### src/rtl/mux_out_arbiter_if.sv
// Class-FIFO side and downstream side of the transmit merge point.
// Show-ahead heads p0..p3 qualified by empty; registered output word.
interface mux_out_arbiter_if #(
    parameter int WIDTH = 12
);
    logic [WIDTH-1:0] p0;
    logic [WIDTH-1:0] p1;
    logic [WIDTH-1:0] p2;
    logic [WIDTH-1:0] p3;
    logic [3:0]       empty;
    logic [3:0]       pop;
    logic             pause;
    logic [WIDTH-1:0] data_out;
    logic             valid_out;

    modport master (
        input  p0, p1, p2, p3, empty, pause,
        output pop, data_out, valid_out
    );

    modport slave (
        output p0, p1, p2, p3, empty, pause,
        input  pop, data_out, valid_out
    );
endinterface

### src/rtl/mux_out_arbiter.sv
// Round-robin merge of four class FIFOs into one registered stream.
// Optional class-bit checker: define MUX_OUT_CLASS_CHECK_EN.
module mux_out_arbiter #(
    parameter int WIDTH = 12
) (
    input  logic              clk,
    input  logic              reset_L,
    input  logic [3:0]        states,
    mux_out_arbiter_if.master bus,
    output logic              class_err,
    output logic [7:0]        word_cnt
);
    localparam logic [3:0] ST_FLUSH = 4'b0001;

    logic [1:0]       rr_ptr;
    logic [1:0]       gnt;
    logic [1:0]       idx;
    logic             found;
    logic             req;
    logic             flush;
    logic [WIDTH-1:0] head [4];
    logic [WIDTH-1:0] gnt_word;

    assign head[0] = bus.p0;
    assign head[1] = bus.p1;
    assign head[2] = bus.p2;
    assign head[3] = bus.p3;

    assign flush = (states == ST_FLUSH);
    assign req   = reset_L && !flush && !bus.pause
                 && (bus.empty != 4'b1111);

    // First non-empty class at or after rr_ptr, wrapping mod 4.
    always_comb begin
        gnt   = '0;
        idx   = '0;
        found = 1'b0;
        for (int k = 0; k < 4; k++) begin
            idx = rr_ptr + 2'(k);
            if (!found && !bus.empty[idx]) begin
                gnt   = idx;
                found = 1'b1;
            end
        end
    end

    assign gnt_word = head[gnt];
    assign bus.pop  = req ? (4'b0001 << gnt) : 4'b0000;

    always_ff @(posedge clk or negedge reset_L) begin
        if (!reset_L) begin
            bus.data_out  <= '0;
            bus.valid_out <= 1'b0;
            rr_ptr        <= '0;
            word_cnt      <= '0;
        end else if (flush) begin
            bus.data_out  <= '0;
            bus.valid_out <= 1'b0;
            rr_ptr        <= '0;
            word_cnt      <= '0;
        end else if (req) begin
            bus.data_out  <= gnt_word;
            bus.valid_out <= 1'b1;
            rr_ptr        <= gnt + 2'd1;
            word_cnt      <= word_cnt + 8'd1;
        end else begin
            bus.valid_out <= 1'b0;
        end
    end

`ifdef MUX_OUT_CLASS_CHECK_EN
    logic mismatch;

    // Mismatched words are still forwarded; only the flag records them.
    assign mismatch = (gnt_word[WIDTH-1 -: 2] != gnt);

    always_ff @(posedge clk or negedge reset_L) begin
        if (!reset_L) begin
            class_err <= 1'b0;
        end else if (flush) begin
            class_err <= 1'b0;
        end else if (req && mismatch) begin
            class_err <= 1'b1;
        end
    end
`else
    assign class_err = 1'b0;
`endif
endmodule

### src/flat_wrapper.sv
// flat-port wrapper written by rule: the top's interface ports become plain ports
module mux_out_arbiter_flat 
#(
    parameter int WIDTH = 12
)
  (clk, reset_L, states, class_err, word_cnt, bus_p0, bus_p1, bus_p2, bus_p3, bus_empty, bus_pause, bus_pop, bus_data_out, bus_valid_out);
  mux_out_arbiter_if #(.WIDTH(WIDTH)) bus_i ();
  input  logic clk;
  input  logic reset_L;
  input  logic [3:0] states;
  output logic class_err;
  output logic [7:0] word_cnt;
  input wire logic [$bits(bus_i.p0)-1:0] bus_p0;
  input wire logic [$bits(bus_i.p1)-1:0] bus_p1;
  input wire logic [$bits(bus_i.p2)-1:0] bus_p2;
  input wire logic [$bits(bus_i.p3)-1:0] bus_p3;
  input wire logic [$bits(bus_i.empty)-1:0] bus_empty;
  input wire logic [$bits(bus_i.pause)-1:0] bus_pause;
  output wire logic [$bits(bus_i.pop)-1:0] bus_pop;
  output wire logic [$bits(bus_i.data_out)-1:0] bus_data_out;
  output wire logic [$bits(bus_i.valid_out)-1:0] bus_valid_out;
  assign bus_i.p0 = bus_p0;
  assign bus_i.p1 = bus_p1;
  assign bus_i.p2 = bus_p2;
  assign bus_i.p3 = bus_p3;
  assign bus_i.empty = bus_empty;
  assign bus_i.pause = bus_pause;
  assign bus_pop = bus_i.pop;
  assign bus_data_out = bus_i.data_out;
  assign bus_valid_out = bus_i.valid_out;
  mux_out_arbiter #(.WIDTH(WIDTH)) u_core (.clk(clk), .reset_L(reset_L), .states(states), .bus(bus_i), .class_err(class_err), .word_cnt(word_cnt));
endmodule
### config.mk
export PLATFORM = asap7
export DESIGN_NAME = mux_out_arbiter_flat
export DESIGN_NICKNAME = d
export VERILOG_FILES = /design/src/rtl/mux_out_arbiter_if.sv /design/src/rtl/mux_out_arbiter.sv /design/src/flat_wrapper.sv
export SDC_FILE = /design/constraint.sdc
export NUM_CORES = 1
export LEC_CHECK = 0
export BUFFER_PORTS_ARGS = -buffer_cell BUFx2_ASAP7_75t_R
export CAP_MARGIN = 5
export CORE_UTILIZATION = 51
export CORNER = TC
export CTS_CLUSTER_SIZE = 16
export DETAILED_ROUTE_END_ITERATION = 10
export PLACE_DENSITY = 0.81
export SETUP_SLACK_MARGIN = 5.0
export SLEW_MARGIN = 20
export SYNTH_ARGS = -nofsm -noshare
export SYNTH_HDL_FRONTEND = slang
export SYNTH_SLANG_ARGS = --single-unit
### constraint.sdc
# times in ps, capacitances in fF
create_clock -name clk -period 300 [get_ports clk]
set_input_delay 45 -clock clk [delete_from_list [all_inputs] [get_ports clk]]
set_output_delay 45 -clock clk [all_outputs]
set_load 10 [all_outputs]
==> results.toml, run 1 <==
[pwr]
power_w = 0.000584
p_leak_nw = 28.0
p_per_area_mw_per_mm2 = 15500
ir_drop_v = 0.00350

[logic_synthesis]
synth_cell_type_count = 26
ys_warn_count = 1
ys_seq_area_share_pct = 30.9
synth_seq_cells = 23
postSynthAreaPerCell_sq_um = 0.134
synth_cells = 210
synth_area_sq_um = 28.2

[worst_setup_path]
rr_startpoint = "u_core.rr_ptr[1]$_DFFE_PN0P_"
cp_max_fo = 7
arrival_ps = 273
end_kind = "output pin"
r2r_setup_slack_ps = 15
start_kind = "flop"
worstSetupPathType = "reg2out"
crit_start = "u_core.rr_ptr[1]$_DFFE_PN0P_"
required_ps = 255

[clocking]
clockRootBuffer = "BUFx2"
worstSkewPairLatency_ps = 50
cts_max_path_buffers = 2
clk_pin_slew_ps = 43
cts_sinks = 23
cts_tree = "done"
tritoncts.num_buffers = 3
htree_levels = 1

[timing]
drv_slew = 0
setup_ws_ps = -18.2
post-route-period-util_pct = 106
skew_ps = 5.16
rsz0062_at_grt = "true"
relSlewSlack_pct = 79.7
tightest_slew_ps = 64.9
hold_viol = 0
fmax_ghz = 3.14
hold_ws_ps = 18.0
setup_violations = 4
finalCriticalPeriod_ps = 318

[floorplan]
die_area_sq_um = 89.0
fp.dieH_um = 9.43
die_w_um = 9.43
ioPinCount = 85
initial_core_util_pct = 52.3
core_sq_um = 53.9
rows = 27

[finish]
antennaDiodeCount = 0
fin_nets = 378
multi_input_area_sq_um = 16.2
seq_area_sq_um = 8.72
areaGrowthSynthToFinish_pct = 33.9
n_fill_cell = 287
final_util_pct = 70.0
drive_gt1_share_pct = 58.5

[placement]
gp_congestion = 0.527
io_buffers = 83
dp_hpwl_um = 562
dp_slack_ps = 12.6

[routing]
post-route-drc-count = 0
wl_per_cell_um = 2.03
first_pass_iters = 4
drt_wl_total_um = 754
viasPerCell = 7.23
vias = 2689
ant_nets = 0
drtIter0Drc = 58

[global_routing]
grt_max_degree = 25
grtUsageTotal_pct = 10.5
grt_overflow = 0
grt_pass1_wl_um = 1190
grt_pass1_vias = 2556

[hold_path]
hold_class = "in2async"

[flow_run]
cap_violations = 0

[status]
status = "finished, violations left"
violations = "negative setup slack"
-- cell type report --
class / instances / area share, %
Multi-Input combinational cell: 133 / 43.0
Tap cell: 54 / 4.17
Sequential cell: 23 / 23.1
Timing Repair Buffer: 105 / 22.4
Tie cell: 24 / 2.78
Inverter: 29 / 3.36
Clock buffer: 4 / 1.12
-- registers in the layout, indices dropped and copies added, names as in the netlist --
signal                flops
u_core.rr_ptr             2
u_core.bus.data_out      12
u_core.word_cnt           8
u_core.bus.valid_out      1
-- what timing repair did --
item	in CTS	in global routing
endpoints found under the setup margin	4	16
setup buffers	5	3
pin swaps	4	1
hold endpoints to repair	4	0
hold buffers	2	0
gates resized for setup	14	0
-- metal layers --
| metal | GRT usage (%) | vias to the layer above | wire, um |
|---|---|---|---|
| M4 | 3.33 | 54 | 100 |
| M6 | 0 | 0 | 0 |
| M2 | 21.8 | 1409 | 227 |
| M7 | 0 | - | 0 |
| M1 | - | 992 | - |
| M3 | 21.1 | 234 | 374 |
| M5 | 4.93 | 0 | 51 |
-- cell usage in the layout (no fill, tap or decap), types with 2 or more instances in the layout --
cell type,n
OA21x2,2
AO32x1,12
BUFx2,84
OAI21x1,4
AND3x2,3
TIEHIx1,23
INVx1,29
BUFx6f,5
AND4x1,2
OA211x2,51
OR5x1,2
OA31x2,12
BUFx3,18
DFFASRHQNx1,23
AOI221x1,2
AND2x2,2
XNOR2x2,3
OR4x1,3
AND3x1,5
AO21x1,2
OR3x1,15
NAND2x1,7
-- synthesized netlist by cell type --
| cell | count | share of area [%] |
|---|---|---|
| AO221x2 | 1 | 0.57 |
| AO32x1 | 12 | 5.0 |
| NAND2x1 | 7 | 2.2 |
| OR4x1 | 3 | 1.1 |
| OA211x2 | 51 | 21 |
| TIEHIx1 | 1 | 0.16 |
| TIELOx1 | 1 | 0.16 |
| DFFASRHQNx1 | 23 | 31 |
| OAI21x1 | 4 | 1.7 |
| AND2x2 | 2 | 0.62 |
| OR5x1 | 2 | 0.83 |
| AOI22x1 | 1 | 0.52 |
| XNOR2x2 | 3 | 1.7 |
| BUFx6f | 5 | 2.6 |
| BUFx3 | 1 | 0.31 |
| AND3x1 | 9 | 2.8 |
| INVx1 | 29 | 4.5 |
| OR3x1 | 15 | 4.7 |
| OA21x2 | 2 | 0.72 |
| NAND2x2 | 1 | 0.52 |
| AND4x1 | 2 | 0.72 |
| AOI221x1 | 2 | 1.4 |
| AO22x1 | 2 | 0.93 |
| BUFx2 | 17 | 4.4 |
| AO21x1 | 2 | 0.62 |
| OA31x2 | 12 | 9.3 |
-- worst max-delay path, stage by stage, from the launching register on --
cell and delay, ps:
DFFASRHQNx1 68, BUFx6f 25, AO21x1 22, AO221x2 39, OA21x2 23, AND3x2 22, BUFx6f 23
-- kinds of logic (layout without fill, tap and decap cells) --
group / Yosys count / in the layout / share of synthesized area [%]
AOI/OAI and AO/OA: 89 / 89 / 41.9
xor gates and xnor gates: 3 / 3 / 1.71
other: 2 / 24 / 0.310
buffers and inverters: 52 / 138 / 11.8
and+or+nand+nor: 41 / 41 / 13.4
DFF: 23 / 23 / 30.9
-- path summary, 6_finish.rpt --
kind,to,cells past startpoint
worst max register to register,u_core.bus.data_out[8]$_DFFE_PN0P_,7
min in group clk,u_core.bus.valid_out$_DFF_PN0_,4
worst max-delay path,bus_pop[0],6
worst min-delay path,u_core.bus.data_out[7]$_DFFE_PN0P_,3
max in group asynchronous,u_core.word_cnt[2]$_DFFE_PN0P_,3
worst min register to register,u_core.bus.data_out[5]$_DFFE_PN0P_,2
-- metrics by stage --
stage | area [sq um] | setup TNS [ps] | cells
after floorplan | 29.3 | 0 | 232
after global placement | 36.1 | 0 | 360
after detailed placement | 36.1 | 0 | 360
after CTS | 37.6 | -47.1 | 371
after global routing | 37.7 | -80.0 | 372
final | 37.7 | -54.4 | 372
-- report_power, final --
group / total, W / leakage (nW) / internal [W] / switching (W)
clock network: 0.0000534 / 0.512 / 0.0000243 / 0.0000291
registers: 0.000139 / 3.81 / 0.000117 / 0.0000219
logic: 0.000391 / 23.6 / 0.000158 / 0.000233
total: 0.000584 / 28.0 / 0.000300 / 0.000284
No activity file was read; power rests on OpenSTA's default activity.
==> run 2, diff against run 1 <==
--- a/config.mk
+++ b/config.mk
@@ -5,13 +5,15 @@
 export SDC_FILE = /design/constraint.sdc
 export NUM_CORES = 1
 export LEC_CHECK = 0
+export ABC_AREA = 1
 export BUFFER_PORTS_ARGS = -buffer_cell BUFx2_ASAP7_75t_R
 export CAP_MARGIN = 5
-export CORE_UTILIZATION = 51
+export CORE_UTILIZATION = 52
 export CORNER = TC
 export CTS_CLUSTER_SIZE = 16
 export DETAILED_ROUTE_END_ITERATION = 10
-export PLACE_DENSITY = 0.81
+export PLACE_DENSITY = 0.8
+export RECOVER_POWER = 25
 export SETUP_SLACK_MARGIN = 5.0
 export SLEW_MARGIN = 20
 export SYNTH_ARGS = -nofsm -noshare
==> run 2 against run 1 <==
  * The flow still finishes with violations (negative setup slack)
  * Area after synthesis up 13%
  * Core utilization grew 9.4 points
  * First-iteration DRC count decreased by 48%
  * Global-route usage decreased by 0.72 points
  * Critical endpoint is now bus_pop[1]
  * Largest cell class unchanged
==> results.toml, run 2 <==
[status]
status = "finished, violations left"
violations = "negative setup slack"

[routing]
first_pass_iters = 3
vias = 2720
drt_wl_total_um = 745
post-route-drc-count = 0
ant_nets = 0
wl_per_cell_um = 1.58
viasPerCell = 5.75
drtIter0Drc = 30

[hold_path]
hold_class = "in2async"

[global_routing]
grt_overflow = 0
grt_pass1_wl_um = 1230
grt_pass1_vias = 2827
grtUsageTotal_pct = 9.76
grt_max_degree = 24

[placement]
dp_slack_ps = -76.1
dp_hpwl_um = 578
gp_congestion = 0.557
io_buffers = 83

[finish]
final_util_pct = 79.3
largest_reg_flops = 12
reg_top3 = "u_core.bus.data_out: 12 flops, u_core.word_cnt: 8 flops, u_core.rr_ptr: 2 flops"
antennaDiodeCount = 0
areaGrowthSynthToFinish_pct = 46.9
fin_nets = 477
drive_gt1_share_pct = 44.6
most-common-layout-cells = "BUFx2, OAI21x1, INVx1"
layout_commonest_cell = "BUFx2"
regMostFlops = "u_core.bus.data_out"

[logic_synthesis]
synth_cell_type_count = 30
synth_xor_area_share_pct = 1.06
synth_top_area_share_pct = 27.5
synth-compound-area-share_pct = 26.9
synth_ff_type = "DFFASRHQNx1"
synth-adder-area-share_pct = 0
synth_area_sq_um = 31.7
synth_seq_cells = 23
ys_seq_area_share_pct = 27.5
synth_comb_area_leader = "simple AND/OR/NAND/NOR gates"
synth_cells = 275
synth-async-reset-ratio_pct = 100
ys_warn_count = 1
synth_top_area_cell = "DFFASRHQNx1"
synth-simple-area-share_pct = 31.6
synth_area_leaders = "DFFASRHQNx1, OAI21x1, INVx1"
postSynthAreaPerCell_sq_um = 0.115
synthTopCellsByCount = "INVx1, OAI21x1, NOR2x1"

[clocking]
worstSkewPairLatency_ps = 48
tritoncts.num_buffers = 3
clk_pin_slew_ps = 42
clockRootBuffer = "BUFx2"
cts_max_path_buffers = 2
cts_tree = "done"
htree_levels = 1
cts_sinks = 23

[worst_setup_path]
cp_max_fo = 6
rr_startpoint = "u_core.rr_ptr[0]$_DFFE_PN0P_"
end_kind = "output pin"
r2r-end = "u_core.bus.data_out[5]$_DFFE_PN0P_"
crit_start = "u_core.rr_ptr[0]$_DFFE_PN0P_"
crit_chain = "BUFx6f -> XOR2x2 -> OAI21x1 -> NAND2x2 -> NAND2x2 -> NOR2x2 -> OAI21x1 -> OR3x1 -> INVx3 -> BUFx6f"
path_buf_inv = 3
r2r_setup_slack_ps = -95
rr_worst_depth = 14
required_ps = 255
worst-path-stages = 10
path_delay_family = "simple AND/OR/NAND/NOR gates"
crit_path_end = "bus_pop[1]"
arrival_ps = 376
worstSetupPathType = "reg2out"
start_kind = "flop"
crit_path_top_delay_cell = "DFFASRHQNx1"
cp_slowest_stage_delay_ps = 80

[timing]
finalCriticalPeriod_ps = 421
setup_ws_ps = -121
tightest_slew_ps = 103
fmax_ghz = 2.38
drv_slew = 0
hold_viol = 0
rsz0062_at_grt = "true"
post-route-period-util_pct = 140
relSlewSlack_pct = 67.8
skew_ps = 2.25
setup_violations = 18

[pwr]
p_leak_nw = 39.0
ir_drop_v = 0.00903
p_per_area_mw_per_mm2 = 27800

[floorplan]
ioPinCount = 85
core_sq_um = 58.8
initial_core_util_pct = 54.0
die_area_sq_um = 96.3
die_w_um = 9.81
rows = 28
fp.dieH_um = 9.81

[flow_run]
cap_violations = 0
## run 2: cell count changes after synthesis, moves of 4 or more
| cell | change |
|---|---|
| AND2x2 | +20 |
| AND2x4 | +8 |
| AND3x1 | -4 |
| AO32x1 | -10 |
| BUFx2 | -13 |
| INVx1 | +32 |
| NAND2x1 | +17 |
| NOR2x1 | +25 |
| OA211x2 | -51 |
| OA31x2 | -12 |
| OAI21x1 | +57 |
| OR3x1 | -12 |
## run 2: layout make-up
class	instances	area [sq um]
multi-input combinational	176	20.3
fill	291	12.2
timing repair buffer	128	11.9
sequential	23	8.72
inverter	62	2.78
tap	56	1.63
tie	24	1.05
clock buffer	4	0.292
## run 2: worst register-to-register path, stage delays in order, from the launching register on
cell,delay [ps]
DFFASRHQNx1,80
BUFx6f,30
XOR2x2,41
OAI21x1,19
NAND2x2,22
NAND2x2,17
NOR2x2,14
OAI21x1,25
BUFx3,30
BUFx3,19
BUFx6f,18
BUFx12f,20
OAI21x1,15
OAI21x1,13
OAI21x1,15
## run 2: kinds of logic after synthesis
logic type / Yosys count
compound gates: 74
buf+inv: 74
xor+xnor: 2
flops: 23
simple gates: 100
other cells: 2
## run 2: worst min path at each step
stage                                       startpoint                                   to  slack [ps]  cells after the start
floorplan                                      reset_L   u_core.bus.data_out[0]$_DFFE_PN0P_          24                      0
global placement    u_core.bus.data_out[6]$_DFFE_PN0P_   u_core.bus.data_out[6]$_DFFE_PN0P_          71                      3
global route                                 bus_p3[9]   u_core.bus.data_out[9]$_DFFE_PN0P_          21                      4
finish                                         reset_L  u_core.bus.data_out[10]$_DFFE_PN0P_          21                      2
detailed placement  u_core.bus.data_out[2]$_DFFE_PN0P_   u_core.bus.data_out[2]$_DFFE_PN0P_          72                      3
CTS                                            reset_L  u_core.bus.data_out[10]$_DFFE_PN0P_          12                      2
## run 2: what timing repair did
action | in CTS | in global routing
resized for setup | 47 | 10
setup endpoints to repair | 18 | 18
cloned | 1 | 1
pin swaps | 19 | 13
hold buffers | 0 | 0
setup buffers | 6 | 2
## run 2: per-stage QoR
| step | power (W) | setup TNS (ps) | area [sq um] | hold WS (ps) | instances |
|---|---|---|---|---|---|
| 6_report | 0.00130 | -1495 | 46.6 | 21.3 | 473 |
| 3_3_place_gp | 0.00107 | -1062 | 43.2 | 71.3 | 463 |
| 2_1_floorplan | 0.000909 | -958 | 33.2 | 23.8 | 297 |
| 3_5_place_dp | 0.00108 | -1176 | 43.2 | 72.1 | 463 |
| 4_1_cts | 0.00128 | -1455 | 46.3 | 11.6 | 473 |
| 5_1_grt | 0.00135 | -1787 | 46.6 | 21.5 | 473 |
## run 2: report_power, final
| group | leakage [nW] | switching, W | total (W) | internal, W |
|---|---|---|---|---|
| Clock | 0.273 | 0.0000283 | 0.0000419 | 0.0000137 |
| Sequential | 3.74 | 0.0000189 | 0.000145 | 0.000126 |
| Combinational | 35.0 | 0.000625 | 0.00111 | 0.000485 |
## run 2: routing by layer
metal	GRT usage [%]	up-vias	routed length, um
M3	20.5	174	373
M2	19.7	1394	239
M5	4.89	0	54
M7	0	-	0
M4	2.30	51	77
M1	-	1101	-
M6	0	0	0
==> run 3, diff against run 2 <==
--- a/config.mk
+++ b/config.mk
@@ -13,8 +13,6 @@
 export CTS_CLUSTER_SIZE = 16
 export DETAILED_ROUTE_END_ITERATION = 10
 export PLACE_DENSITY = 0.8
-export RECOVER_POWER = 25
-export SETUP_SLACK_MARGIN = 5.0
 export SLEW_MARGIN = 20
 export SYNTH_ARGS = -nofsm -noshare
 export SYNTH_HDL_FRONTEND = slang
==> run 3 against run 2 <==
  * The flow still finishes with violations (negative setup slack)
  * Critical path depth unchanged
  * First-iteration DRC count did not move
  * Maximum frequency is essentially flat
  * Via count barely moved
  * Final area about the same
  * Register-to-register slack hardly changed
  * Sequential cell count stayed put
  * Largest cell class unchanged
  * Sequential share of layout area about the same
  * Combinational power hardly changed
  * Global-route usage stayed put
==> results.toml, run 3 (same netlist as run 2, synthesis figures left out) <==
[clocking]
clockRootBuffer = "BUFx2"
worstSkewPairLatency_ps = 48
cts_tree = "done"
tritoncts.num_buffers = 3
cts_max_path_buffers = 2
htree_levels = 1
clk_pin_slew_ps = 42
cts_sinks = 23

[timing]
tightest_slew_ps = 71.1
setup_ws_ps = -121
relSlewSlack_pct = 77.8
drv_slew = 0
rsz0062_at_grt = "true"
setup_violations = 18
skew_ps = 2.15
finalCriticalPeriod_ps = 421
fmax_ghz = 2.38
hold_viol = 0
fin_setup_tns_ps = -1493
post-route-period-util_pct = 140

[floorplan]
initial_core_util_pct = 54.0
core_sq_um = 58.8
rows = 28
ioPinCount = 85
fp.dieH_um = 9.81
die_w_um = 9.81
die_area_sq_um = 96.3

[placement]
dp_slack_ps = -76.1
gp_congestion = 0.557
io_buffers = 83
dp_hpwl_um = 578

[worst_setup_path]
start_kind = "flop"
arrival_ps = 376
r2r_setup_slack_ps = -94
cp_max_fo = 6
rr_startpoint = "u_core.rr_ptr[0]$_DFFE_PN0P_"
r2r-end = "u_core.bus.data_out[5]$_DFFE_PN0P_"
rr_worst_depth = 14
worstSetupPathType = "reg2out"
required_ps = 255
end_kind = "output pin"

[routing]
ant_nets = 0
post-route-drc-count = 0
wl_per_cell_um = 1.57
drt_wl_total_um = 744
vias = 2721
first_pass_iters = 3
viasPerCell = 5.75
drtIter0Drc = 30

[global_routing]
grtUsageTotal_pct = 9.76
grt_pass1_wl_um = 1230
grt_max_degree = 24
grt_overflow = 0
grt_pass1_vias = 2827

[finish]
fin_nets = 477
n_fill_cell = 292
largest_reg_flops = 12
regMostFlops = "u_core.bus.data_out"
areaGrowthSynthToFinish_pct = 46.9
most-common-layout-cells = "BUFx2, OAI21x1, INVx1"
antennaDiodeCount = 0
drive_gt1_share_pct = 44.6
multi_input_area_sq_um = 20.3
seq_area_sq_um = 8.72
reg_top3 = "u_core.bus.data_out: 12 flops, u_core.word_cnt: 8 flops, u_core.rr_ptr: 2 flops"
layout_commonest_cell = "BUFx2"

[status]
status = "finished, violations left"
violations = "negative setup slack"

[flow_run]
cap_violations = 0

[hold_path]
hold_class = "in2async"

[pwr]
ir_drop_v = 0.00903
p_leak_nw = 39.0
p_per_area_mw_per_mm2 = 27800
[run 3: layout make-up]
| class | count | area share (%) |
|---|---|---|
| Multi-Input combinational cell | 176 | 43.5 |
| Timing Repair Buffer | 128 | 25.5 |
| Sequential cell | 23 | 18.7 |
| Inverter | 62 | 5.97 |
| Tap cell | 56 | 3.50 |
| Tie cell | 24 | 2.25 |
| Clock buffer | 4 | 0.625 |
[run 3: power breakdown]
part,total [W],internal (W),switching [W]
logic,0.00111,0.000485,0.000625
registers,0.000145,0.000126,0.0000189
clock network,0.0000420,0.0000137,0.0000284
total,0.00130,0.000625,0.000672
[run 3: through the flow]
step | instance area (sq um) | hold WS (ps) | total power, W | std cells | utilization [%]
detailed placement | 43.2 | 72.1 | 0.00108 | 463 | 73.6
global route | 46.6 | 11.5 | 0.00135 | 473 | 79.3
finish | 46.6 | 11.0 | 0.00130 | 473 | 79.3
floorplan | 33.2 | 23.8 | 0.000909 | 297 | -
global placement | 43.2 | 71.3 | 0.00107 | 463 | 73.6
CTS | 46.3 | 11.6 | 0.00128 | 473 | 78.8
[run 3: repair_timing]
item	in CTS	in global routing
resized for setup	47	10
hold buffers	0	0
setup buffers	6	2
endpoints found under the setup margin	18	18
gates cloned	1	1
pin swaps	19	13
[run 3: metal layers]
layer / wire, um / track usage, %
M7: 0 / 0
M6: 0 / 0
M5: 54 / 4.89
M4: 77 / 2.30
M3: 373 / 20.5
M2: 239 / 19.7
[run 3: worst max-delay path, cell delays in order (launching register included)]
cell         delay (ps)
DFFASRHQNx1          80
BUFx6f               29
XOR2x2               41
OAI21x1              19
NAND2x2              21
NAND2x2              17
NOR2x2               14
OAI21x1              25
OR3x1                45
INVx3                10
BUFx6f               22
[run 3: how the worst max path moves through the flow]
stage	start	cells after the start	end
6_report	u_core.rr_ptr[0]$_DFFE_PN0P_	10	bus_pop[1]
2_1_floorplan	u_core.rr_ptr[0]$_DFFE_PN0P_	10	bus_pop[3]
3_3_place_gp	u_core.rr_ptr[0]$_DFFE_PN0P_	10	bus_pop[0]
4_1_cts	u_core.rr_ptr[0]$_DFFE_PN0P_	10	bus_pop[1]
3_5_place_dp	u_core.rr_ptr[0]$_DFFE_PN0P_	12	u_core.bus.data_out[0]$_DFFE_PN0P_
5_1_grt	u_core.rr_ptr[0]$_DFFE_PN0P_	10	bus_pop[0]
